This design was run with a modified .lib file in place of the original IHP SG13G2 PDK's. Gate delays, capacitances and power were changed (see the excerpt below), so these are not the results of the original IHP SG13G2. The PDK's .lef, .gds and wire RC files are unchanged.

--- src/rtl/fft_pkg.sv ---
// Shared constants and types for the FFT source-side datapath.
package fft_pkg;

    localparam int FFT_NUM      = 16;
    localparam int FFT_DATA     = 512;
    localparam int FFT_IN_WIDTH = 9;

    // One signed component (real or imaginary) of a complex sample.
    typedef logic signed [FFT_IN_WIDTH-1:0] fft_sample_t;

    // Framer state: waiting for a start-of-frame, or collecting a frame.
    typedef enum logic {
        IDLE = 1'b0,
        FILL = 1'b1
    } framer_state_e;

endpackage

--- src/rtl/fft_lane_pack.sv ---
// Lane packer: writes each accepted sample into its collect lane and, when a vector
// completes, copies the collect array (including the sample written that cycle) to the
// output register. Output and collect are separate so the output stays stable while
// the next vector fills.
module fft_lane_pack
    import fft_pkg::*;
#(
    parameter int IN_WIDTH = FFT_IN_WIDTH,
    parameter int NUM      = FFT_NUM,
    parameter int LW       = (NUM > 1) ? $clog2(NUM) : 1
) (
    input  logic                          clk,
    input  logic                          rstn,
    input  logic                          i_wr_en,
    input  logic [LW-1:0]                 i_wr_lane,
    input  logic [IN_WIDTH-1:0]           i_re,
    input  logic [IN_WIDTH-1:0]           i_im,
    input  logic                          i_copy,
    output logic [NUM-1:0][IN_WIDTH-1:0]  o_re,
    output logic [NUM-1:0][IN_WIDTH-1:0]  o_im
);

    logic [NUM-1:0][IN_WIDTH-1:0] r_col_re;
    logic [NUM-1:0][IN_WIDTH-1:0] r_col_im;
    logic [NUM-1:0][IN_WIDTH-1:0] r_out_re;
    logic [NUM-1:0][IN_WIDTH-1:0] r_out_im;
    logic [NUM-1:0][IN_WIDTH-1:0] w_next_re;
    logic [NUM-1:0][IN_WIDTH-1:0] w_next_im;

    // Collect array as it will look after this cycle's write; the copy uses it directly
    // so the completing sample lands in the output vector in the same cycle.
    always_comb begin
        w_next_re = r_col_re;
        w_next_im = r_col_im;
        if (i_wr_en) begin
            w_next_re[i_wr_lane] = i_re;
            w_next_im[i_wr_lane] = i_im;
        end
    end

    // Collect and output registers.
    always_ff @(posedge clk or negedge rstn) begin
        if (!rstn) begin
            r_col_re <= '0;
            r_col_im <= '0;
            r_out_re <= '0;
            r_out_im <= '0;
        end else begin
            if (i_wr_en) begin
                r_col_re <= w_next_re;
                r_col_im <= w_next_im;
            end
            if (i_copy) begin
                r_out_re <= w_next_re;
                r_out_im <= w_next_im;
            end
        end
    end

    assign o_re = r_out_re;
    assign o_im = r_out_im;

endmodule

--- src/rtl/fft_lane_framer.sv ---
// Source-side framer: packs NUM consecutive samples into a lane vector, tracks the
// position within a DATA-sample frame, flags first/last vectors and discards partial
// frames cut short by a new start-of-frame.
// Optional macro FFT_FRAMER_ERR_CNT_EN adds a saturating 16-bit discarded-frame counter
// on port err_cnt.
// Lane elements of dout_re/dout_im are two's-complement values of IN_WIDTH bits.
module fft_lane_framer
    import fft_pkg::*;
#(
    parameter int IN_WIDTH = FFT_IN_WIDTH,
    parameter int NUM      = FFT_NUM,
    parameter int DATA     = FFT_DATA,
    parameter int COUNT    = DATA / NUM
) (
    input  logic                          clk,
    input  logic                          rstn,
    input  logic signed [IN_WIDTH-1:0]    din_re,
    input  logic signed [IN_WIDTH-1:0]    din_im,
    input  logic                          din_valid,
    input  logic                          din_sof,
    output logic [NUM-1:0][IN_WIDTH-1:0]  dout_re,
    output logic [NUM-1:0][IN_WIDTH-1:0]  dout_im,
    output logic                          valid_out,
    output logic                          dout_sof,
    output logic                          dout_eof,
`ifdef FFT_FRAMER_ERR_CNT_EN
    output logic                          frame_err,
    output logic [15:0]                   err_cnt
`else
    output logic                          frame_err
`endif
);

    localparam int LW = (NUM > 1) ? $clog2(NUM) : 1;
    localparam int VW = (COUNT > 1) ? $clog2(COUNT) : 1;
    localparam logic [LW-1:0] LANE_LAST = LW'(NUM - 1);
    localparam logic [VW-1:0] VEC_LAST  = VW'(COUNT - 1);

    framer_state_e r_state;
    logic [LW-1:0] r_lane_cnt;
    logic [VW-1:0] r_vec_cnt;
    logic          r_valid;
    logic          r_sof;
    logic          r_eof;
    logic          r_err;

    logic          w_in_fill;
    logic          w_sof_in;
    logic          w_wr_en;
    logic [LW-1:0] w_wr_lane;
    logic          w_copy;
    logic          w_discard;

    // Decode the accepted sample: where it goes and whether it completes a vector.
    always_comb begin
        w_in_fill = (r_state == FILL);
        w_sof_in  = din_valid && din_sof;
        w_wr_en   = din_valid && (din_sof || w_in_fill);
        w_wr_lane = din_sof ? '0 : r_lane_cnt;
        w_copy    = din_valid && !din_sof && w_in_fill && (r_lane_cnt == LANE_LAST);
        w_discard = w_sof_in && w_in_fill;
    end

    fft_lane_pack #(
        .IN_WIDTH (IN_WIDTH),
        .NUM      (NUM),
        .LW       (LW)
    ) u_pack (
        .clk       (clk),
        .rstn      (rstn),
        .i_wr_en   (w_wr_en),
        .i_wr_lane (w_wr_lane),
        .i_re      (din_re),
        .i_im      (din_im),
        .i_copy    (w_copy),
        .o_re      (dout_re),
        .o_im      (dout_im)
    );

    // Frame state machine, lane/vector counters and registered output flags.
    always_ff @(posedge clk or negedge rstn) begin
        if (!rstn) begin
            r_state    <= IDLE;
            r_lane_cnt <= '0;
            r_vec_cnt  <= '0;
            r_valid    <= 1'b0;
            r_sof      <= 1'b0;
            r_eof      <= 1'b0;
            r_err      <= 1'b0;
        end else begin
            r_valid <= 1'b0;
            r_sof   <= 1'b0;
            r_eof   <= 1'b0;
            r_err   <= 1'b0;
            if (din_valid) begin
                if (din_sof) begin
                    // Start of frame always restarts; inside FILL it drops the partial frame.
                    r_err      <= w_in_fill;
                    r_state    <= FILL;
                    r_lane_cnt <= LW'(1);
                    r_vec_cnt  <= '0;
                end else if (w_in_fill) begin
                    if (r_lane_cnt == LANE_LAST) begin
                        r_lane_cnt <= '0;
                        r_valid    <= 1'b1;
                        r_sof      <= (r_vec_cnt == '0);
                        r_eof      <= (r_vec_cnt == VEC_LAST);
                        if (r_vec_cnt == VEC_LAST) begin
                            r_vec_cnt <= '0;
                            r_state   <= IDLE;
                        end else begin
                            r_vec_cnt <= r_vec_cnt + VW'(1);
                        end
                    end else begin
                        r_lane_cnt <= r_lane_cnt + LW'(1);
                    end
                end
            end
        end
    end

    assign valid_out = r_valid;
    assign dout_sof  = r_sof;
    assign dout_eof  = r_eof;
    assign frame_err = r_err;

`ifdef FFT_FRAMER_ERR_CNT_EN
    logic [15:0] r_err_cnt;

    // Saturating count of discarded partial frames, in step with frame_err.
    always_ff @(posedge clk or negedge rstn) begin
        if (!rstn) begin
            r_err_cnt <= '0;
        end else if (w_discard && (r_err_cnt != 16'hFFFF)) begin
            r_err_cnt <= r_err_cnt + 16'd1;
        end
    end

    assign err_cnt = r_err_cnt;
`else
    logic w_unused_discard;
    assign w_unused_discard = w_discard;
`endif

endmodule

--- config.mk ---
export PLATFORM = ihp-sg13g2
export DESIGN_NAME = fft_lane_framer
export DESIGN_NICKNAME = d
export VERILOG_FILES = /design/src/rtl/fft_pkg.sv /design/src/rtl/fft_lane_pack.sv /design/src/rtl/fft_lane_framer.sv
export SDC_FILE = /design/constraint.sdc
export NUM_CORES = 1
export LEC_CHECK = 0
export ABC_AREA = 1
export BUFFER_PORTS_ARGS = -buffer_cell sg13g2_buf_2
export CAP_MARGIN = 30
export CORE_MARGIN = 24
export CORE_UTILIZATION = 35
export CTS_CLUSTER_DIAMETER = 60
export CTS_CLUSTER_SIZE = 4
export DETAILED_ROUTE_END_ITERATION = 8
export LIB_FILES = /design/modified/sg13g2_stdcell_typ_1p20V_25C.lib
export PLACE_DENSITY = 0.62
export REMOVE_ABC_BUFFERS = 1
export SYNTH_ARGS = -nofsm -noshare
export SYNTH_HDL_FRONTEND = slang
export SYNTH_SLANG_ARGS = --single-unit
--- constraint.sdc ---
create_clock -name clk -period 2 [get_ports clk]
set_clock_uncertainty 0.2 [all_clocks]
set_input_delay 0.4 -clock clk [delete_from_list [all_inputs] [get_ports clk]]
set_output_delay 0.4 -clock clk [all_outputs]
set_load 0.01 [all_outputs]
--- ihp-sg13g2_excerpts/config.mk ---
# Some lines of ihp-sg13g2/config.mk
# The design's config.mk overrides what is set with ?=.
export DONT_USE_CELLS += \
sg13g2_lgcp_1 \
sg13g2_sighold \
sg13g2_slgcp_1 \
sg13g2_dfrbp_2
export IO_PLACER_V ?= Metal2
export IO_PLACER_H ?= Metal3
export CORE_MARGIN ?= 17.5
export PLACE_DENSITY ?= 0.65
export MIN_ROUTING_LAYER    ?= Metal2
export MAX_ROUTING_LAYER    ?= Metal5
--- ihp-sg13g2_excerpts/tech.lef ---
# Some lines of ihp-sg13g2/lef/sg13g2_tech.lef
LAYER Metal1
  TYPE ROUTING ;
  DIRECTION HORIZONTAL ;
  PITCH 0.42 ;
  WIDTH 0.16 ;
END Metal1
LAYER Metal2
  TYPE ROUTING ;
  DIRECTION VERTICAL ;
  PITCH 0.48 ;
  WIDTH 0.20 ;
END Metal2
LAYER Metal3
  TYPE ROUTING ;
  DIRECTION HORIZONTAL ;
  PITCH 0.42 ;
  WIDTH 0.20 ;
END Metal3
LAYER Metal4
  TYPE ROUTING ;
  DIRECTION VERTICAL ;
  PITCH 0.48 ;
  WIDTH 0.20 ;
END Metal4
LAYER Metal5
  TYPE ROUTING ;
  DIRECTION HORIZONTAL ;
  PITCH 0.42 ;
  WIDTH 0.20 ;
END Metal5
# Some lines of ihp-sg13g2/lef/sg13g2_stdcell.lef
SITE CoreSite
  CLASS CORE ;
  SIZE 0.48 BY 3.78 ;
END CoreSite
--- ihp-sg13g2_excerpts/setRC.tcl ---
# Some lines of ihp-sg13g2/setRC.tcl
# kohm/um and pF/um, for estimates until the routed wires are extracted.
set_layer_rc -layer Metal2 -resistance 2.53519E-03 -capacitance 1.69121E-04
set_layer_rc -layer Metal3 -resistance 1.54329E-03 -capacitance 1.82832E-04
set_layer_rc -layer Metal4 -resistance 6.31424E-04 -capacitance 1.66454E-04
set_layer_rc -layer Metal5 -resistance 6.84051E-04 -capacitance 8.57431E-05
set_wire_rc -signal -resistance 2.07259E-03 -capacitance 1.73072E-04
set_wire_rc -clock -resistance 2.48603E-03 -capacitance 1.44812E-04
--- ihp-sg13g2_excerpts/modified/cells.lib ---
/* modified .lib (not the original values) */
/* An excerpt, not the whole library; the values are the modified ones that the flow read. It holds,
   for a selection of cell families, the type with the most instances after synthesis of the first
   run. It also covers part of the worst setup path after synthesis of the first run. Delay tables
   are given for some arcs of that path, cut to the rows and columns near its slews and loads. The
   other tables are samples, cut to their first index points. Other cells, attributes and tables are
   omitted. */
/* /design/modified/sg13g2_stdcell_typ_1p20V_25C.lib (modified) */
library (sg13g2_stdcell_typ_1p20V_25C) {
  delay_model : table_lookup;
  capacitive_load_unit (1,pf);
  leakage_power_unit : "1pW";
  time_unit : "1ns";
  voltage_unit : "1V";
  nom_voltage : 1.2;
  power_lut_template (POWER_7x7ds1) {
    variable_1 : input_transition_time;
    variable_2 : total_output_net_capacitance;
  }
  lu_table_template (TIMING_DELAY_7x7ds1) {
    variable_1 : input_net_transition;
    variable_2 : total_output_net_capacitance;
  }
  power_lut_template (passive_POWER_7x1ds1) {
    variable_1 : input_transition_time;
  }
  cell (sg13g2_a21oi_1) {
    area : 9.072;
    cell_leakage_power : 82.4234;
    pin (Y) {
      direction : "output";
      function : "!((A1*A2)+B1)";
    }
    pin (A1) {
      direction : "input";
      capacitance : 0.00241114;
    }
    pin (A2) {
      direction : "input";
      capacitance : 0.00243959;
    }
    pin (B1) {
      direction : "input";
      capacitance : 0.00230263;
    }
  }
  cell (sg13g2_a21oi_2) {
    area : 14.5152;
    pin (Y) {
      direction : "output";
      function : "!((A1*A2)+B1)";
      timing () {
        related_pin : "A1";
        timing_sense : negative_unate;
        timing_type : combinational;
        cell_rise (TIMING_DELAY_7x7ds1) {
          index_1 ("0.0186, 0.0966, 0.174");
          index_2 ("0.001, 0.0468, 0.078");
          values ( \
            "0.0281749, 0.117823, 0.177541", \
            "0.0444166, 0.139189, 0.199211", \
            "0.0529581, 0.157094, 0.217871" \
          );
        }
      }
    }
    pin (A1) {
      direction : "input";
      capacitance : 0.00465043;
    }
    pin (A2) {
      direction : "input";
      capacitance : 0.00486422;
    }
    pin (B1) {
      direction : "input";
      capacitance : 0.00451209;
    }
  }
  cell (sg13g2_and2_1) {
    area : 9.072;
    cell_leakage_power : 88.0704;
    pin (X) {
      direction : "output";
      function : "(A*B)";
      timing () {
        related_pin : "A";
        timing_sense : positive_unate;
        timing_type : combinational;
        cell_rise (TIMING_DELAY_7x7ds1) {
          index_1 ("0.0186, 0.0966");
          index_2 ("0.001, 0.0234");
          values ( \
            "0.0411044, 0.0837508", \
            "0.0610621, 0.104312" \
          );
        }
      }
    }
    pin (A) {
      direction : "input";
      capacitance : 0.00167809;
    }
    pin (B) {
      direction : "input";
      capacitance : 0.00167384;
    }
  }
  cell (sg13g2_buf_8) {
    area : 23.5872;
    cell_leakage_power : 457.175;
    pin (X) {
      direction : "output";
      function : "A";
      timing () {
        related_pin : "A";
        timing_sense : positive_unate;
        timing_type : combinational;
        cell_rise (TIMING_DELAY_7x7ds1) {
          index_1 ("0.0966, 0.174");
          index_2 ("0.001, 0.1872");
          values ( \
            "0.0543335, 0.0972631", \
            "0.0686001, 0.112668" \
          );
        }
      }
    }
    pin (A) {
      direction : "input";
      capacitance : 0.00788052;
    }
  }
  cell (sg13g2_dfrbpq_1) {
    area : 48.9888;
    cell_leakage_power : 362.466;
    pin (Q) {
      direction : "output";
      function : "IQ";
      timing () {
        related_pin : "CLK";
        timing_sense : non_unate;
        timing_type : rising_edge;
        cell_rise (TIMING_DELAY_7x7ds1) {
          index_1 ("0.0186, 0.0966, 0.174");
          index_2 ("0.001, 0.0234, 0.039");
          values ( \
            "0.0937872, 0.132934, 0.158923", \
            "0.11633, 0.155821, 0.18188", \
            "0.131731, 0.17115, 0.197203" \
          );
        }
      }
    }
    pin (CLK) {
      direction : "input";
      capacitance : 0.00232653;
      internal_power () {
        rise_power (passive_POWER_7x1ds1) {
          index_1 ("0.0186, 0.0966");
          values ( \
            "0.0133666, 0.0128992" \
          );
        }
      }
    }
    pin (D) {
      direction : "input";
      capacitance : 0.00119248;
    }
    pin (RESET_B) {
      direction : "input";
      capacitance : 0.00427279;
    }
    ff (IQ,IQN) {
      clear : "RESET_B'";
      clocked_on : "CLK";
      next_state : "D";
    }
  }
  cell (sg13g2_inv_1) {
    area : 5.4432;
    cell_leakage_power : 30.8716;
    pin (Y) {
      direction : "output";
      function : "!(A)";
      timing () {
        related_pin : "A";
        timing_sense : negative_unate;
        timing_type : combinational;
        cell_rise (TIMING_DELAY_7x7ds1) {
          index_1 ("0.0186, 0.0966, 0.174");
          index_2 ("0.001, 0.0234, 0.039");
          values ( \
            "0.0189195, 0.0781051, 0.117886", \
            "0.0366467, 0.117189, 0.158555", \
            "0.0455026, 0.148148, 0.194338" \
          );
        }
      }
      internal_power () {
        related_pin : "A";
        rise_power (POWER_7x7ds1) {
          index_1 ("0.0186, 0.0966");
          index_2 ("0.001, 0.0234");
          values ( \
            "0.00151837, 0.00195253", \
            "0.00151792, 0.00171085" \
          );
        }
      }
    }
    pin (A) {
      direction : "input";
      capacitance : 0.00223661;
    }
  }
  cell (sg13g2_nand2_1) {
    area : 7.2576;
    cell_leakage_power : 80.4331;
    pin (Y) {
      direction : "output";
      function : "!(A*B)";
      timing () {
        related_pin : "A";
        timing_sense : negative_unate;
        timing_type : combinational;
        cell_rise (TIMING_DELAY_7x7ds1) {
          index_1 ("0.0186, 0.0966, 0.174");
          index_2 ("0.001, 0.0234, 0.039");
          values ( \
            "0.0186288, 0.0712254, 0.106679", \
            "0.0358386, 0.106201, 0.142919", \
            "0.044427, 0.133913, 0.175016" \
          );
        }
      }
      internal_power () {
        related_pin : "B";
        rise_power (POWER_7x7ds1) {
          index_1 ("0.0186, 0.0966");
          index_2 ("0.001, 0.0234");
          values ( \
            "0.00318413, 0.00342496", \
            "0.00293511, 0.00320275" \
          );
        }
      }
    }
    pin (A) {
      direction : "input";
      capacitance : 0.00219331;
    }
    pin (B) {
      direction : "input";
      capacitance : 0.00226337;
    }
  }
  cell (sg13g2_nor2_1) {
    area : 7.2576;
    cell_leakage_power : 69.6557;
    pin (Y) {
      direction : "output";
      function : "!(A+B)";
    }
    pin (A) {
      direction : "input";
      capacitance : 0.00285824;
    }
    pin (B) {
      direction : "input";
      capacitance : 0.00274392;
    }
  }
  cell (sg13g2_nor3_2) {
    area : 16.3296;
    pin (Y) {
      direction : "output";
      function : "!(A+B+C)";
      timing () {
        related_pin : "B";
        timing_sense : negative_unate;
        timing_type : combinational;
        cell_rise (TIMING_DELAY_7x7ds1) {
          index_1 ("0.0186, 0.0966");
          index_2 ("0.001, 0.0468");
          values ( \
            "0.0588747, 0.245149", \
            "0.0812117, 0.271624" \
          );
        }
      }
    }
    pin (A) {
      direction : "input";
      capacitance : 0.00541411;
    }
    pin (B) {
      direction : "input";
      capacitance : 0.00540669;
    }
    pin (C) {
      direction : "input";
      capacitance : 0.00523754;
    }
  }
  cell (sg13g2_o21ai_1) {
    area : 9.072;
    cell_leakage_power : 63.32;
    pin (Y) {
      direction : "output";
      function : "!((A1+A2)*B1)";
      timing () {
        related_pin : "A1";
        timing_sense : negative_unate;
        timing_type : combinational;
        cell_rise (TIMING_DELAY_7x7ds1) {
          index_1 ("0.0186, 0.0966, 0.174");
          index_2 ("0.001, 0.0234");
          values ( \
            "0.0721888, 0.241517", \
            "0.102976, 0.276515", \
            "0.122995, 0.306466" \
          );
        }
      }
    }
    pin (A1) {
      direction : "input";
      capacitance : 0.00229265;
    }
    pin (A2) {
      direction : "input";
      capacitance : 0.00227161;
    }
    pin (B1) {
      direction : "input";
      capacitance : 0.00218255;
    }
  }
}
# results with the modified .lib
## Word-level counts from Yosys, hierarchy flattened

Index checks and enable logic that the tools add are counted.

- Bitwise operators: 0
- Add/sub/neg operators: 2
- Magnitude comparators: 2
- Reductions and logical operators: 12
- Div/mod/pow operators: 0
- Shift-type cells: 0
- Eq/ne operators: 2
- Mux-type cells: 32
- $mul: 0

Operators by type and width:

| kind | count |
|---|---|
| bitwise mux 144 bit | 2 |
| 2-to-1 mux 144 bit | 2 |
| demux 9 bit (select 4 bit) | 1 |
| 2-to-1 mux 5 bit | 4 |
| 2-to-1 mux 1 bit | 18 |
| 2-to-1 mux 4 bit | 4 |
| 2-to-1 mux 9 bit | 1 |
| adder 5 x 1 -> 5 bit (second input constant) | 1 |
| equality test 5 bit (second input constant) | 1 |
| logical AND 1 bit | 5 |
| zero test 5 bit | 1 |
| less-than comparator 4 x 5 -> 1 bit (second input constant) | 1 |
| adder 4 x 1 -> 4 bit (second input constant) | 1 |
| equality test 4 bit (second input constant) | 1 |
| greater-or-equal comparator 4 x 1 -> 1 bit (second input constant) | 1 |
| nonzero test 2 bit | 2 |
| AND reduction 3 bit | 1 |
| AND reduction 2 bit | 1 |
| zero test 1 bit | 1 |
| logical OR 1 bit | 1 |

- RAM bits: 0
- Latch bits: 0
- Word-level logic and storage cells: 121
- Memories: 0
- Output and inout port bits: 292
- Register bits: 590
- Input bits: 22
- Bits in read-only memories: 0

## Depth between registers and ports, before layout

Gate-level depths: netlist of the first run.

- Depth after elaboration: 7
- Depth in mapped cells: 11
- Mapped depth without buffers: 7

## By module

Synthesis of the first run repeated with hierarchy kept, for this count alone.

- Cells, all modules: 2759
- Area total of the unflattened synthesis: 46847.8 sq um

Modules (own cells, without submodules):

| module | cells an instance | seq. area each (sq um) | area each (sq um) | times used |
|---|---|---|---|---|
| fft_lane_pack | 2678 | 28217.5 | 45585.0 | 1 |
| fft_lane_framer | 81 | 685.8 | 1262.8 | 1 |

## Worst setup path before layout of the first run

No wires, ideal clock.

- Path kind: input -> register
- Start point: in din_valid
- End point: reg u_pack.r_out_im (netlist bit u_pack.o_im[128])
- Data arrival time: 0.890 ns
- Stages: 10
- Setup slack: 0.841 ns
- Setup time: 0.070 ns
- Cell sequence: nand2_2 > buf_8 > nor3_2 > buf_8 > nand2_2 > buf_8 > buf_16 > nand2_1 > nand2_2 > a21oi_2

- Word-level cells in the longest chain between the ends: 3
- Elaborated cells on any way between the ends: 5
- Classes of those cells: mux: 1; reduce/logical: 4

Ends and longest elaborated chain:

| item | RTL line | RTL |
|---|---|---|
| start, declared | fft_lane_framer.sv:19 | `input logic din_valid,` |
| logical AND 1 bit (3 in a row) | fft_lane_framer.sv:60 | `w_copy = din_valid && !din_sof && w_in_fill && (r_lane_cnt == LANE_LAST);` |
| end signal, assigned | fft_lane_pack.sv:55 | `r_out_im <= w_next_im;` |
| end, declared | fft_lane_pack.sv:26 | `logic [NUM-1:0][IN_WIDTH-1:0] r_out_im;` |

Parallel ways exist; a longest one is shown, timed or not.
A chain may end at the register's enable or synchronous reset.

## Final worst setup path of the first run

- Start point: in din_sof
- End point: reg u_pack.r_out_im (netlist bit u_pack.o_im[11])

- Word-level cells in the longest chain between the ends: 7
- Elaborated cells on any way between the ends: 14
- Classes of those cells: order compare: 2; mux: 5; reduce/logical: 7

Ends and longest elaborated chain:

| item | RTL line | RTL |
|---|---|---|
| start, declared | fft_lane_framer.sv:20 | `input logic din_sof,` |
| 2-to-1 mux 4 bit | fft_lane_framer.sv:59 | `w_wr_lane = din_sof ? '0 : r_lane_cnt;` |
| less-than comparator 4 x 5 -> 1 bit (implied by the code) or greater-or-equal comparator 4 x 1 -> 1 bit (tied branches) | fft_lane_pack.sv:37 | `w_next_im[i_wr_lane] = i_im;` |
| logical AND 1 bit (implied by the code) | fft_lane_pack.sv:37 |  |
| 2-to-1 mux 9 bit (implied by the code) | fft_lane_pack.sv:37 |  |
| demux 9 bit (select 4 bit) | fft_lane_pack.sv:37 |  |
| bitwise mux 144 bit | fft_lane_pack.sv:37 |  |
| 2-to-1 mux 144 bit | fft_lane_pack.sv:35 | `if (i_wr_en) begin` |

Parallel ways exist; a longest one is shown, timed or not.

## Cells and area after synthesis of the first run, for the excerpt's cell types

Cells by type:

| library cell | count | area of all instances (sq um) |
|---|---|---|
| dfrbpq_1 | 572 | 28021.6 |
| inv_1 | 486 | 2645.4 |
| nand2_1 | 416 | 3019.2 |
| nor2_1 | 278 | 2017.6 |
| a21oi_1 | 267 | 2422.2 |
| buf_8 | 85 | 2004.9 |
| o21ai_1 | 23 | 208.7 |
| a21oi_2 | 11 | 159.7 |
| nor3_2 | 4 | 65.3 |
| and2_1 | 3 | 27.2 |
| types not in the excerpt (14) | 570 | 5691.7 |
| all cells | 2715 | 46283.5 |

## Cell delays on the worst setup path before layout of the first run

No wires, ideal clock.

- Path kind: input -> register
- Input arrival: 0.4000 ns

Arc by arc:

| library cell | timing arc | edges | slew at the input (ns) | load capacitance (pF) | arc delay (ns) |
|---|---|---|---|---|---|
| nand2_2 | B->Y | rise->fall | 0.0000 | 0.0078 | 0.0345 |
| buf_8 | A->X | fall->fall | 0.0297 | 0.0248 | 0.0445 |
| nor3_2 | B->Y | fall->rise | 0.0146 | 0.0168 | 0.1218 |
| buf_8 | A->X | rise->rise | 0.1272 | 0.0514 | 0.0717 |
| nand2_2 | A->Y | rise->fall | 0.0250 | 0.0078 | 0.0365 |
| buf_8 | A->X | fall->fall | 0.0300 | 0.0327 | 0.0462 |
| buf_16 | A->X | fall->fall | 0.0163 | 0.0317 | 0.0392 |
| nand2_1 | A->Y | fall->rise | 0.0127 | 0.0043 | 0.0249 |
| nand2_2 | A->Y | rise->fall | 0.0241 | 0.0090 | 0.0387 |
| a21oi_2 | A1->Y | fall->rise | 0.0328 | 0.0012 | 0.0315 |

- Data arrival time: 0.8896 ns
- Data required time: 1.7304 ns
- Setup slack: 0.8408 ns

# results with the modified .lib
==> summary.md, run 1 <==
| Metric | Value |
|---|---|
| Outcome | `finished, violations left` |
| Failing checks | `hold timing, fanout limit` |
| Warnings from Yosys | `1` |
| Post-Synthesis Cell Area | `about 46000 um^2` |
| # DRC | `0` |
| Antenna diodes | `0` |
| Synth Area per Inst | `17.05 um^2` |
| Cells after synthesis | `about 2700` |
| Layout Nets | `3630` |
| DRT iter0 DRCs | `915` |
| Max-fanout violation count | `1` |
| WL per Instance | `30.34 um` |
| GRT overflow | `0` |
| WL Metal4 | `between 1.5 and 2 mm` |
| Initial antenna violation count | `1` |
| Starting Density | `35.47%` |
| Critical Path Sink Type | `register` |
| Detailed-route wire length | `between 100 and 150 mm` |
| Vias in the first global route | `20860` |
| Vias per cell | `between 5 and 6` |
| Clk pin slew, worst setup/hold paths | `0.01 ns` |
| TritonCTS Sinks | `roughly 570` |
| WS Path Type | `input port to register` |
| Maximum VDD drop | `between 15 and 20 mV` |
| Clock Tree Root | `buf_16` |
| Die X | `411.6 um` |
| GPL Wtd Cong | `between 0.5 and 0.6` |
| Simple-gate share of the synthesized area | `20.31%` |
| Max-slew headroom | `slightly above 80%` |
| Non-Filler Instances | `~3600` |
| Largest net degree at the start of global routing | `17` |
| Minimum clock period | `approximately 1.5 ns` |
| Yosys cell types | `24` |
| Final core utilization | `47.15%` |
| Post-synthesis sequential area ratio | `between 60 and 70%` |
| Req. time, crit path | `roughly 1.9 ns` |
| Post-synthesis compound-gate area fraction | `under 10%` |
| Cell Count Post-Placement | `approximately 3200` |
| Cts bufs inserted | `199` |
| Largest family of logic cells by synthesized area | `simple AND/OR/NAND/NOR gates` |
| FF+latch count, synth | `~570` |
| R2r startpoint | `r_lane_cnt[3]` |
| CTS tree | `done` |
| IO Port Bufs | `around 310` |
| Hold EP | `u_pack.o_im[15]` |
| Area growth from synthesis to layout | `32.92%` |
| Clock Latency Late Sink | `0.22 ns` |
| Slew @ Worst Pin | `0.4741 ns` |
| TAP cells | `0` |
| Num rows | `between 90 and 100` |
| Pwr Total | `53.11 mW` |
| Hold Path Stages | `2` |
| Max_cap viols | `0` |
| R2R Setup Slk | `0.77 ns` |
| Final Max Slew Viols | `0` |
| DP HPWL | `79.37 mm` |
| Mux contribution to synthesized area | `0%` |
| Area share of xor/xnor cells in the synthesized design | `0%` |
| Worst reg2reg path depth | `9` |
| Max Root-Sink Buffers | `4` |
| Maximum net fanout on the critical path | `8` |
| WL Metal2 | `~57 mm` |
| Share of cells above drive strength 1 | `19.16%` |
| Final Hold Vio Count | `13` |
| Num ports | `314` |
| DR WL Metal3 | `around 50 mm` |
| PD cells | `approximately 860 nW/um^2` |
| Die area | `169500 um^2` |
| Post-DRT Antenna Nets | `0` |
| Min Hold Slack | `-0.01028 ns` |
| Post-CTS setup buffer count | `0` |
| PnR worst setup slack | `0.5059 ns` |
| Final period util | `between 70% and 80%` |
| First-pass GRT wire length | `about 160 mm` |
| Static Leakage | `2474 nW` |
| Hold Crit Class | `register to register` |
| Core Region | `130500 um^2` |
| Die Y | `between 400 and 500 um` |
| HP Start | `u_pack.o_im[15]` |
| First drt pass iteration count | `5` |
| Reg2reg end | `u_pack.o_im[11]` |
| Setup slack at placement | `around 0.3 ns` |
| Total track usage | `8.400%` |
| Fmax | `669.3 MHz` |
| Crit path from | `din_sof` |
| Startpoint types | `input port` |
| H-Tree Depth | `5` |
| Fill cells | `7399` |
| CP Data Arrival Time | `around 1.4 ns` |
| # setup viols final | `0` |
| Via Count | `~20000` |
| Unrepaired setup endpoints after global routing | `no` |
-- how the worst max path moves through the flow --
stage | end | cells after the start
2_1_floorplan | r_vec_cnt[4] | 5
3_5_place_dp | u_pack.o_re[78] | 10
5_1_grt | u_pack.o_re[82] | 11
4_1_cts | u_pack.o_im[11] | 11
6_report | u_pack.o_im[11] | 11
3_3_place_gp | u_pack.o_im[57] | 10
-- power breakdown --
part           internal, mW  total, mW  switching, mW
registers              21.1       21.4          0.299
logic                  1.95       3.62           1.66
clock network          23.3       28.0           4.76
-- through the flow --
step / hold WS [ns] / setup TNS (ns) / instance area [um^2]
after global placement: -0.02685 / 0 / 48740
final: -0.01028 / 0 / 61520
after global routing: 0.001866 / 0 / 61520
after floorplan: -0.03855 / -545.22 / 42980
after detailed placement: -0.02332 / 0 / 48740
after CTS: 0.0002833 / 0 / 61500
-- per-layer routing --
layer	share of wire (%)	track usage [%]
Metal2	52	19.85
Metal3	47	14.24
Metal4	1.5	0.007359
Metal5	0.094	0
-- final cells by class --
| type | instances | area, um^2 | share of cell area [%] |
|---|---|---|---|
| clock buffers | 223 | 9607 | 15.62 |
| clock inverters | 7 | 50.80 | 0.08258 |
| inverters | 499 | 2754 | 4.477 |
| multi-input cells | 1457 | 12200 | 19.83 |
| flip-flops and latches | 572 | 28020 | 45.55 |
| repair buffers | 879 | 8887 | 14.45 |
-- flip-flops by register name, indices dropped and copies added (netlist names), 4 cells and up --
signal           cells
u_pack.o_im        144
u_pack.r_col_re    135
u_pack.o_re        144
r_lane_cnt           4
u_pack.r_col_im    135
r_vec_cnt            5
-- placed cells by master (no fill, tap or decap) --
master	instances
inv_4	1
and2_1	3
nor2_1	278
nor4_1	1
o21ai_1	23
a21oi_2	11
nand3_1	283
nand2b_1	90
buf_2	361
nand2_2	77
nand2_1	416
inv_1	486
nor3_2	4
buf_16	209
inv_8	1
dfrbpq_1	572
dlygate4sd3_1	191
buf_4	11
nand4_1	1
buf_8	4
a22oi_1	1
a21oi_1	267
inv_2	18
nand3b_1	2
buf_1	326
-- logic make-up after synthesis --
logic type | after synthesis
and+or+nand+nor | 1155
buffers and inverters | 686
DFF | 572
AOI/OAI and AO/OA | 302
-- critical path: stages --
cell	delay, ns
buf_2	0.05
buf_1	0.10
nand2_1	0.15
nand2_2	0.08
and2_1	0.21
buf_4	0.11
buf_4	0.07
buf_2	0.06
buf_1	0.09
nor2_1	0.05
a21oi_1	0.05
-- synthesized netlist by cell type, drive strengths merged --
cell type	count	area, um^2
nor3	4	65.32
o21ai	23	208.7
buf	187	3308
nor2	278	2018
nand3b	2	25.40
nand3	283	2567
a21oi	278	2582
inv	499	2754
and2	3	27.22
nand2b	90	816.5
nand2	493	3857
nor4	1	10.89
dfrbpq	572	28020
a22oi	1	10.85
nand4	1	10.89
-- what timing repair did --
item	in CTS	in global routing
hold buffers	190	1
resized for setup	0	0
endpoints found under the hold margin	190	1
(Power assumes the default switching activity.)
==> run 2: changes to the inputs <==
Settings changed: PLACE_DENSITY 0.62 to 0.64.
Clock period 2 ns to 1.2 ns, I/O delays scaled along.
# results with the modified .lib
==> run 2 against run 1 <==
Against the previous run:
- the flow still finishes with violations (hold timing, fanout limit)
- critical path depth is 1 lower
- sequential share of layout area is 1.2 points lower
- non-clock buffer count is 92 higher
- final cell count is 2.5% higher
- global-route usage is 0.082 points higher
- power is 67% higher
- worst hold slack better by 0.0051 ns
- largest power group unchanged
==> summary.md, run 2 (synthesis results as in run 1) <==
| Metric | Value |
|---|---|
| Outcome | `finished, violations left` |
| Failing checks | `hold timing, fanout limit` |
| WP buf/inv | `5 (-1)` |
| WS Path Type | `input port to register` |
| CP Data Arrival Time | `1.13 ns (-0.30 ns)` |
| # setup viols final | `0 (unchanged)` |
| Critical Path Sink Type | `register` |
| FF+latch area | `28020 um^2 (unchanged)` |
| Layout Nets | `3722 (+2.5%)` |
| Static Leakage | `2463 nW (-0.47%)` |
| H-Tree Depth | `5 (unchanged)` |
| Delay-heaviest family, CP | `buffers and inverters` |
| Worst reg2reg path depth | `9 (unchanged)` |
| Fmax | `840.9 MHz` |
| First drt pass iteration count | `5 (unchanged)` |
| IO Port Bufs | `313 (unchanged)` |
| Fill cells | `7227 (-2.3%)` |
| Antenna diodes | `0 (unchanged)` |
| Max_cap viols | `0 (unchanged)` |
| Die area | `169500 um^2 (unchanged)` |
| Maximum VDD drop | `30.42 mV (+100%)` |
| # DRC | `0 (unchanged)` |
| Hold Crit Class | `register to register` |
| Critical Path, Cell by Cell | `dlygate4sd3_1, buf_2, nand2_2, nor3_2, buf_4, buf_1, buf_8, nand3_1, nand2_1, a21oi_1` |
| Max Root-Sink Buffers | `4 (unchanged)` |
| Worst path slowest cell | `dlygate4sd3_1` |
| Cts bufs inserted | `199 (unchanged)` |
| Final Hold Vio Count | `21 (+8)` |
| DRT iter0 DRCs | `969 (+5.9%)` |
| Clock Tree Root | `buf_16` |
| Max-slew headroom | `90.81% (+9.7 points)` |
| Initial antenna violation count | `0 (-1)` |
| Most common cell after layout, fill and taps aside | `dfrbpq_1` |
| Setup slack at placement | `-0.03742 ns (-0.3364 ns)` |
| Share of cells above drive strength 1 | `22.14% (+3.0 points)` |
| PD cells | `1404 nW/um^2 (+63%)` |
| GRT overflow | `0 (unchanged)` |
| WL per Instance | `29.89 um (-1.5%)` |
| Hold Path Stages | `2 (unchanged)` |
| Total track usage | `8.482% (+0.082 points)` |
| Vias in the first global route | `21300 (+2.1%)` |
| Die X | `411.6 um (unchanged)` |
| Num ports | `314 (unchanged)` |
| DP HPWL | `80.68 mm (+1.6%)` |
| Max-fanout violation count | `1 (unchanged)` |
| Final Max Slew Viols | `0 (unchanged)` |
| Maximum net fanout on the critical path | `8 (unchanged)` |
| TAP cells | `0 (unchanged)` |
| Via Count | `20400 (+2.0%)` |
| Minimum clock period | `between 1 and 1.5 ns` |
| Core Region | `130500 um^2 (unchanged)` |
| Stages on worst setup path | `10 (-1)` |
| Unrepaired setup endpoints after global routing | `no` |
| Die Y | `411.6 um (unchanged)` |
| Post-DRT Antenna Nets | `0 (unchanged)` |
| CP peak stage delay | `0.21 ns (about the same)` |
| Area occupied by multi-input gates | `12220 um^2 (+0.16%)` |
| CTS tree | `done` |
| TritonCTS Sinks | `572 (unchanged)` |
| Clock Latency Late Sink | `0.22 ns (about the same)` |
| PnR worst setup slack | `0.01086 ns (-0.4950 ns)` |
| Vias per cell | `5.472 (-0.47%)` |
| Num rows | `95 (unchanged)` |
| Req. time, crit path | `1.14 ns (-0.79 ns)` |
| Final core utilization | `48.41% (+1.3 points)` |
| Commonest non-fill, non-tap cells in the layout | `dfrbpq_1, inv_1, buf_2, nand2_1, buf_1` |
| Startpoint types | `input port` |
| Largest net degree at the start of global routing | `17 (unchanged)` |
| Starting Density | `35.47% (unchanged)` |
| Clk pin slew, worst setup/hold paths | `0.01 ns (about the same)` |
| Area growth from synthesis to layout | `36.48%` |
| Detailed-route wire length | `111.4 mm (+0.95%)` |
| Slew @ Worst Pin | `0.2304 ns (-0.2437 ns)` |
| Post-CTS setup buffer count | `0 (unchanged)` |
| Min Hold Slack | `-0.005185 ns (+0.005091 ns)` |
| First-pass GRT wire length | `164.5 mm (+1.1%)` |
| GPL Wtd Cong | `0.5471 (-0.26%)` |
| Final period util | `99.09%` |
-- run 2: area by class of cell --
class	count	share of cell area (%)
sequential	572	44.36
multi-input combinational	1457	19.35
timing repair buffer	971	16.68
clock buffer	219	15.15
inverter	499	4.360
clock inverter	9	0.1034
-- run 2: tightest hold or removal path, cell delays in order (launching register included) --
cell and delay, ns:
dfrbpq_1 0.11, nor2_1 0.03, a21oi_1 0.02
-- run 2: layer usage --
metal,track usage (%),up-vias,wire length [um]
Metal4,0.08830,12,2220
Metal5,0.02387,-,150
Metal2,19.98,9334,57160
Metal3,14.35,291,51880
Metal1,-,10760,-
-- run 2: stage by stage --
stage / instances / area, um^2 / power [mW] / setup TNS (ns)
after floorplan: 2528 / 42980 / 38.72 / -864.41
after global placement: 3300 / 50280 / 41.27 / 0
after detailed placement: 3303 / 50300 / 41.41 / -0.1225
after CTS: 3725 / 63110 / 88.81 / 0
after global routing: 3727 / 63170 / 90.65 / 0
final: 3727 / 63170 / 88.69 / 0
-- run 2: worst paths after layout --
check	start	end	slack, ns
max	din_valid	u_pack.o_im[35]	0.01
min	u_pack.o_im[10]	u_pack.o_im[10]	-0.005
max reg2reg	r_lane_cnt[2]	u_pack.o_re[47]	0.17
min reg2reg	u_pack.o_im[10]	u_pack.o_im[10]	-0.005
max in group asynchronous	rstn	u_pack.o_im[8]	0.27
min in group asynchronous	rstn	u_pack.o_im[75]	0.19
-- run 2: timing repair --
item,4_1_cts,5_1_grt
hold buffers,194,2
setup endpoints to repair,0,51
resized for setup,0,8
endpoints found under the hold margin,203,1
-- run 2: report_power, final --
part	switching [mW]	total [mW]	internal [mW]
combinational	2.86	6.30	3.44
clock	7.92	46.6	38.7
sequential	0.509	35.8	35.3
==> run 3: changes to the inputs <==
Settings changed: ABC_AREA 1 to default, PLACE_DENSITY 0.64 to 0.65.
# results with the modified .lib
==> run 3 against run 2 <==
Against the previous run:
- the run still ends with hold timing, fanout limit unresolved
- worst hold slack gained 0.00056 ns
- critical path depth shrank 1
- first-iteration DRC count shrank 31%
- via count shrank 30%
- sequential power grew 3%
- register-to-register slack lost 0.12 ns
- global-route usage shrank 0.98 points
- power shrank 0.80%
- critical endpoint is now u_pack.r_col_re[50]
- largest cell class unchanged
==> summary.md, run 3 <==
| Metric | Value |
|---|---|
| Outcome | `finished, violations left` |
| Failing checks | `hold timing, fanout limit` |
| DR WL Metal3 | `40.95 mm (-21%)` |
| Minimum clock period | `1.149 ns (-0.04010 ns)` |
| DP HPWL | `65.78 mm (-18%)` |
| Critical Path Sink Type | `register` |
| H-Tree Depth | `5 (unchanged)` |
| Req. time, crit path | `1.14 ns (about the same)` |
| Area share of the leading cell type in the synthesized netlist | `67.76% (+7.2 points)` |
| GPL Wtd Cong | `0.5436 (-0.64%)` |
| Clk pin slew, worst setup/hold paths | `0.01 ns (about the same)` |
| Max Root-Sink Buffers | `4 (unchanged)` |
| Clock Latency Late Sink | `0.21 ns (about the same)` |
| Hold Path Stages | `2 (unchanged)` |
| Synth Flop Type | `dfrbpq_1` |
| Max_cap viols | `0 (unchanged)` |
| FF+latch area | `28030 um^2 (about the same)` |
| Vias per cell | `6.051 (+11%)` |
| Maximum net fanout on the critical path | `8 (unchanged)` |
| Starting Density | `35.37% (-0.10 points)` |
| Max-fanout violation count | `1 (unchanged)` |
| TAP cells | `0 (unchanged)` |
| Initial antenna violation count | `0 (unchanged)` |
| Die area | `153400 um^2 (-9.4%)` |
| Worst path slowest cell | `dlygate4sd3_1` |
| Cells after synthesis | `1541 (-43%)` |
| Via Count | `14290 (-30%)` |
| Detailed-route wire length | `89.26 mm (-20%)` |
| Slew @ Worst Pin | `0.2063 ns (-0.02414 ns)` |
| CP peak stage delay | `0.21 ns (about the same)` |
| GRT overflow | `0 (unchanged)` |
| # setup viols final | `0 (unchanged)` |
| Area growth from synthesis to layout | `36.79%` |
| Num rows | `90 (-5.3%)` |
| WL Metal2 | `47.56 mm (-17%)` |
| Most frequent cell after synthesis | `dfrbpq_1` |
| Cell taking the most area after synthesis | `dfrbpq_1` |
| IO Port Bufs | `313 (unchanged)` |
| Post-DP Area | `45590 um^2 (-9.4%)` |
| Most common cell after layout, fill and taps aside | `dfrbpq_1` |
| Die Y | `391.7 um (-4.8%)` |
| Share of cells above drive strength 1 | `29.38% (+7.2 points)` |
| Critical Path, Cell by Cell | `buf_2, nor2b_2, buf_1, and4_1, buf_8, buf_2, nand2_1, nand2_1, dlygate4sd3_1` |
| Maximum VDD drop | `29.83 mV (-1.9%)` |
| Startpoint types | `register` |
| Post-DRT Antenna Nets | `0 (unchanged)` |
| Final period util | `95.75% (-3.3 points)` |
| Largest net degree at the start of global routing | `17 (unchanged)` |
| Hold Crit Class | `register to register` |
| Max-slew headroom | `91.77% (+0.96 points)` |
| WS Path Type | `register to register` |
| Fill cells | `6032 (-17%)` |
| Cts bufs inserted | `197 (-1.0%)` |
| CP Data Arrival Time | `1.09 ns (-0.04 ns)` |
| Die X | `391.7 um (-4.8%)` |
| Final Hold Vio Count | `8 (-62%)` |
| Post-synthesis sequential area ratio | `67.76% (+7.2 points)` |
| Hold EP | `u_pack.o_im[79]` |
| HP Start | `u_pack.o_im[79]` |
| Synth top area cells | `dfrbpq_1, mux2_1, o21ai_1, nand2_1, buf_8` |
| R2R Setup Slk | `0.05 ns (-0.12 ns)` |
| Layout Nets | `2360 (-37%)` |
| Post-Synthesis Cell Area | `41350 um^2 (-11%)` |
| # DRC | `0 (unchanged)` |
| Yosys cell types | `33 (+38%)` |
| Num ports | `314 (unchanged)` |
| CTS tree | `done` |
| PD cells | `1555 nW/um^2 (+11%)` |
| Total track usage | `7.501% (-0.98 points)` |
| Delay-heaviest family, CP | `buffers and inverters` |
| WL per Instance | `37.79 um (+26%)` |
| Pwr Total | `87.98 mW (-0.80%)` |
| Reg2reg end | `u_pack.r_col_re[50]` |
| Warnings from Yosys | `1 (unchanged)` |
| WL Metal4 | `745 um (-66%)` |
| Antenna diodes | `0 (unchanged)` |
| Synth Area per Inst | `26.83 um^2 (+57%)` |
| Min Hold Slack | `-0.004625 ns (+0.0005596 ns)` |
| TritonCTS Sinks | `572 (unchanged)` |
| DRT iter0 DRCs | `671 (-31%)` |
| Commonest non-fill, non-tap cells in the layout | `dfrbpq_1, mux2_1, buf_2, buf_16, buf_1` |
| Fmax | `870.3 MHz (+3.5%)` |
| Static Leakage | `2205 nW (-10%)` |
| Most frequent cells after synthesis | `dfrbpq_1, mux2_1, nand2_1` |
| First-pass GRT wire length | `131.6 mm (-20%)` |
| FF+latch count, synth | `572 (unchanged)` |
| Core Region | `116900 um^2 (-10%)` |
| Worst reg2reg path depth | `9 (unchanged)` |
| Final Max Slew Viols | `0 (unchanged)` |
| R2r startpoint | `r_lane_cnt[0]` |
| Area occupied by multi-input gates | `11060 um^2 (-9.5%)` |
| Finished Cell Area | `56570 um^2 (-10%)` |
| WP buf/inv | `5 (unchanged)` |
| Vias in the first global route | `16100 (-24%)` |
| Clock Tree Root | `buf_16` |
| First drt pass iteration count | `4 (-1)` |
[run 3: changes by cell type in the layout (fill, tap and decap cells not counted), sizes merged, moves of 127 or more]
cell,before,now
mux2,0,444
inv,508,69
nand2,493,85
a21oi,278,10
nor2,278,14
nand3,283,57
buf,994,867
[run 3: metrics by stage]
| step | hold WS (ns) | utilization, % | instances | setup slack (ns) | setup TNS (ns) |
|---|---|---|---|---|---|
| floorplan | -0.03723 | - | 1408 | -3.247 | -735.67 |
| global placement | -0.02903 | 38.99 | 2054 | -0.08079 | -2.144 |
| CTS | 0.0008314 | 48.28 | 2355 | 0.01190 | 0 |
| finish | -0.004625 | 48.38 | 2362 | 0.05096 | 0 |
| detailed placement | -0.02718 | 39.00 | 2055 | -0.09064 | -3.438 |
| global route | 0.006713 | 48.38 | 2362 | -0.007317 | -0.02945 |
[run 3: cells by family after synthesis]
kind of cell,share of synthesized area [%]
buffers and inverters,5.533
AOI/OAI and AO/OA,2.435
xor gates and xnor gates,0.07020
and+or+nand+nor,4.695
muxes,19.50
DFF,67.76
[run 3: worst register-to-register path: cells and delay by family (launching register included)]
family,cells,stage delay [ns]
and+or+nand+nor,4,0.30
buffers and inverters,5,0.45
DFF,1,0.13
[run 3: worst max path at each step]
stage                   from                  end  depth (start not counted)
3_3_place_gp       din_valid   u_pack.r_col_im[1]                          8
3_5_place_dp         din_sof     u_pack.o_im[137]                          9
5_1_grt        r_lane_cnt[3]  u_pack.r_col_im[86]                          8
4_1_cts        r_lane_cnt[2]     u_pack.o_im[137]                          8
2_1_floorplan        din_sof      u_pack.o_im[45]                          4
6_report       r_lane_cnt[0]  u_pack.r_col_re[50]                          9
[run 3: power breakdown]
group,switching [mW],internal (mW)
clock,7.75,38.6
sequential,0.930,36.1
combinational,1.35,3.25
total,10.0,78.0
[run 3: per-layer routing]
layer,global-route usage (%),part of all wire [%],vias to the layer above
Metal2,17.84,53,6752
Metal5,0,0,-
Metal1,-,-,7421
Metal4,0.04634,0.83,0
Metal3,12.60,46,119
[run 3: cell type report]
cell class	count	share of cell area, %
clock buffers	217	16.89
clock inverters	6	0.07698
inverters	63	0.6094
multi-input cells	773	19.55
flip-flops and latches	572	49.54
repair buffers	731	13.33
[run 3: what timing repair did]
action / CTS / global route
endpoints found under the hold margin: 101 / 10
setup endpoints to repair: 0 / 35
setup buffers: 0 / 3
gates resized for setup: 0 / 6
hold buffers: 77 / 4
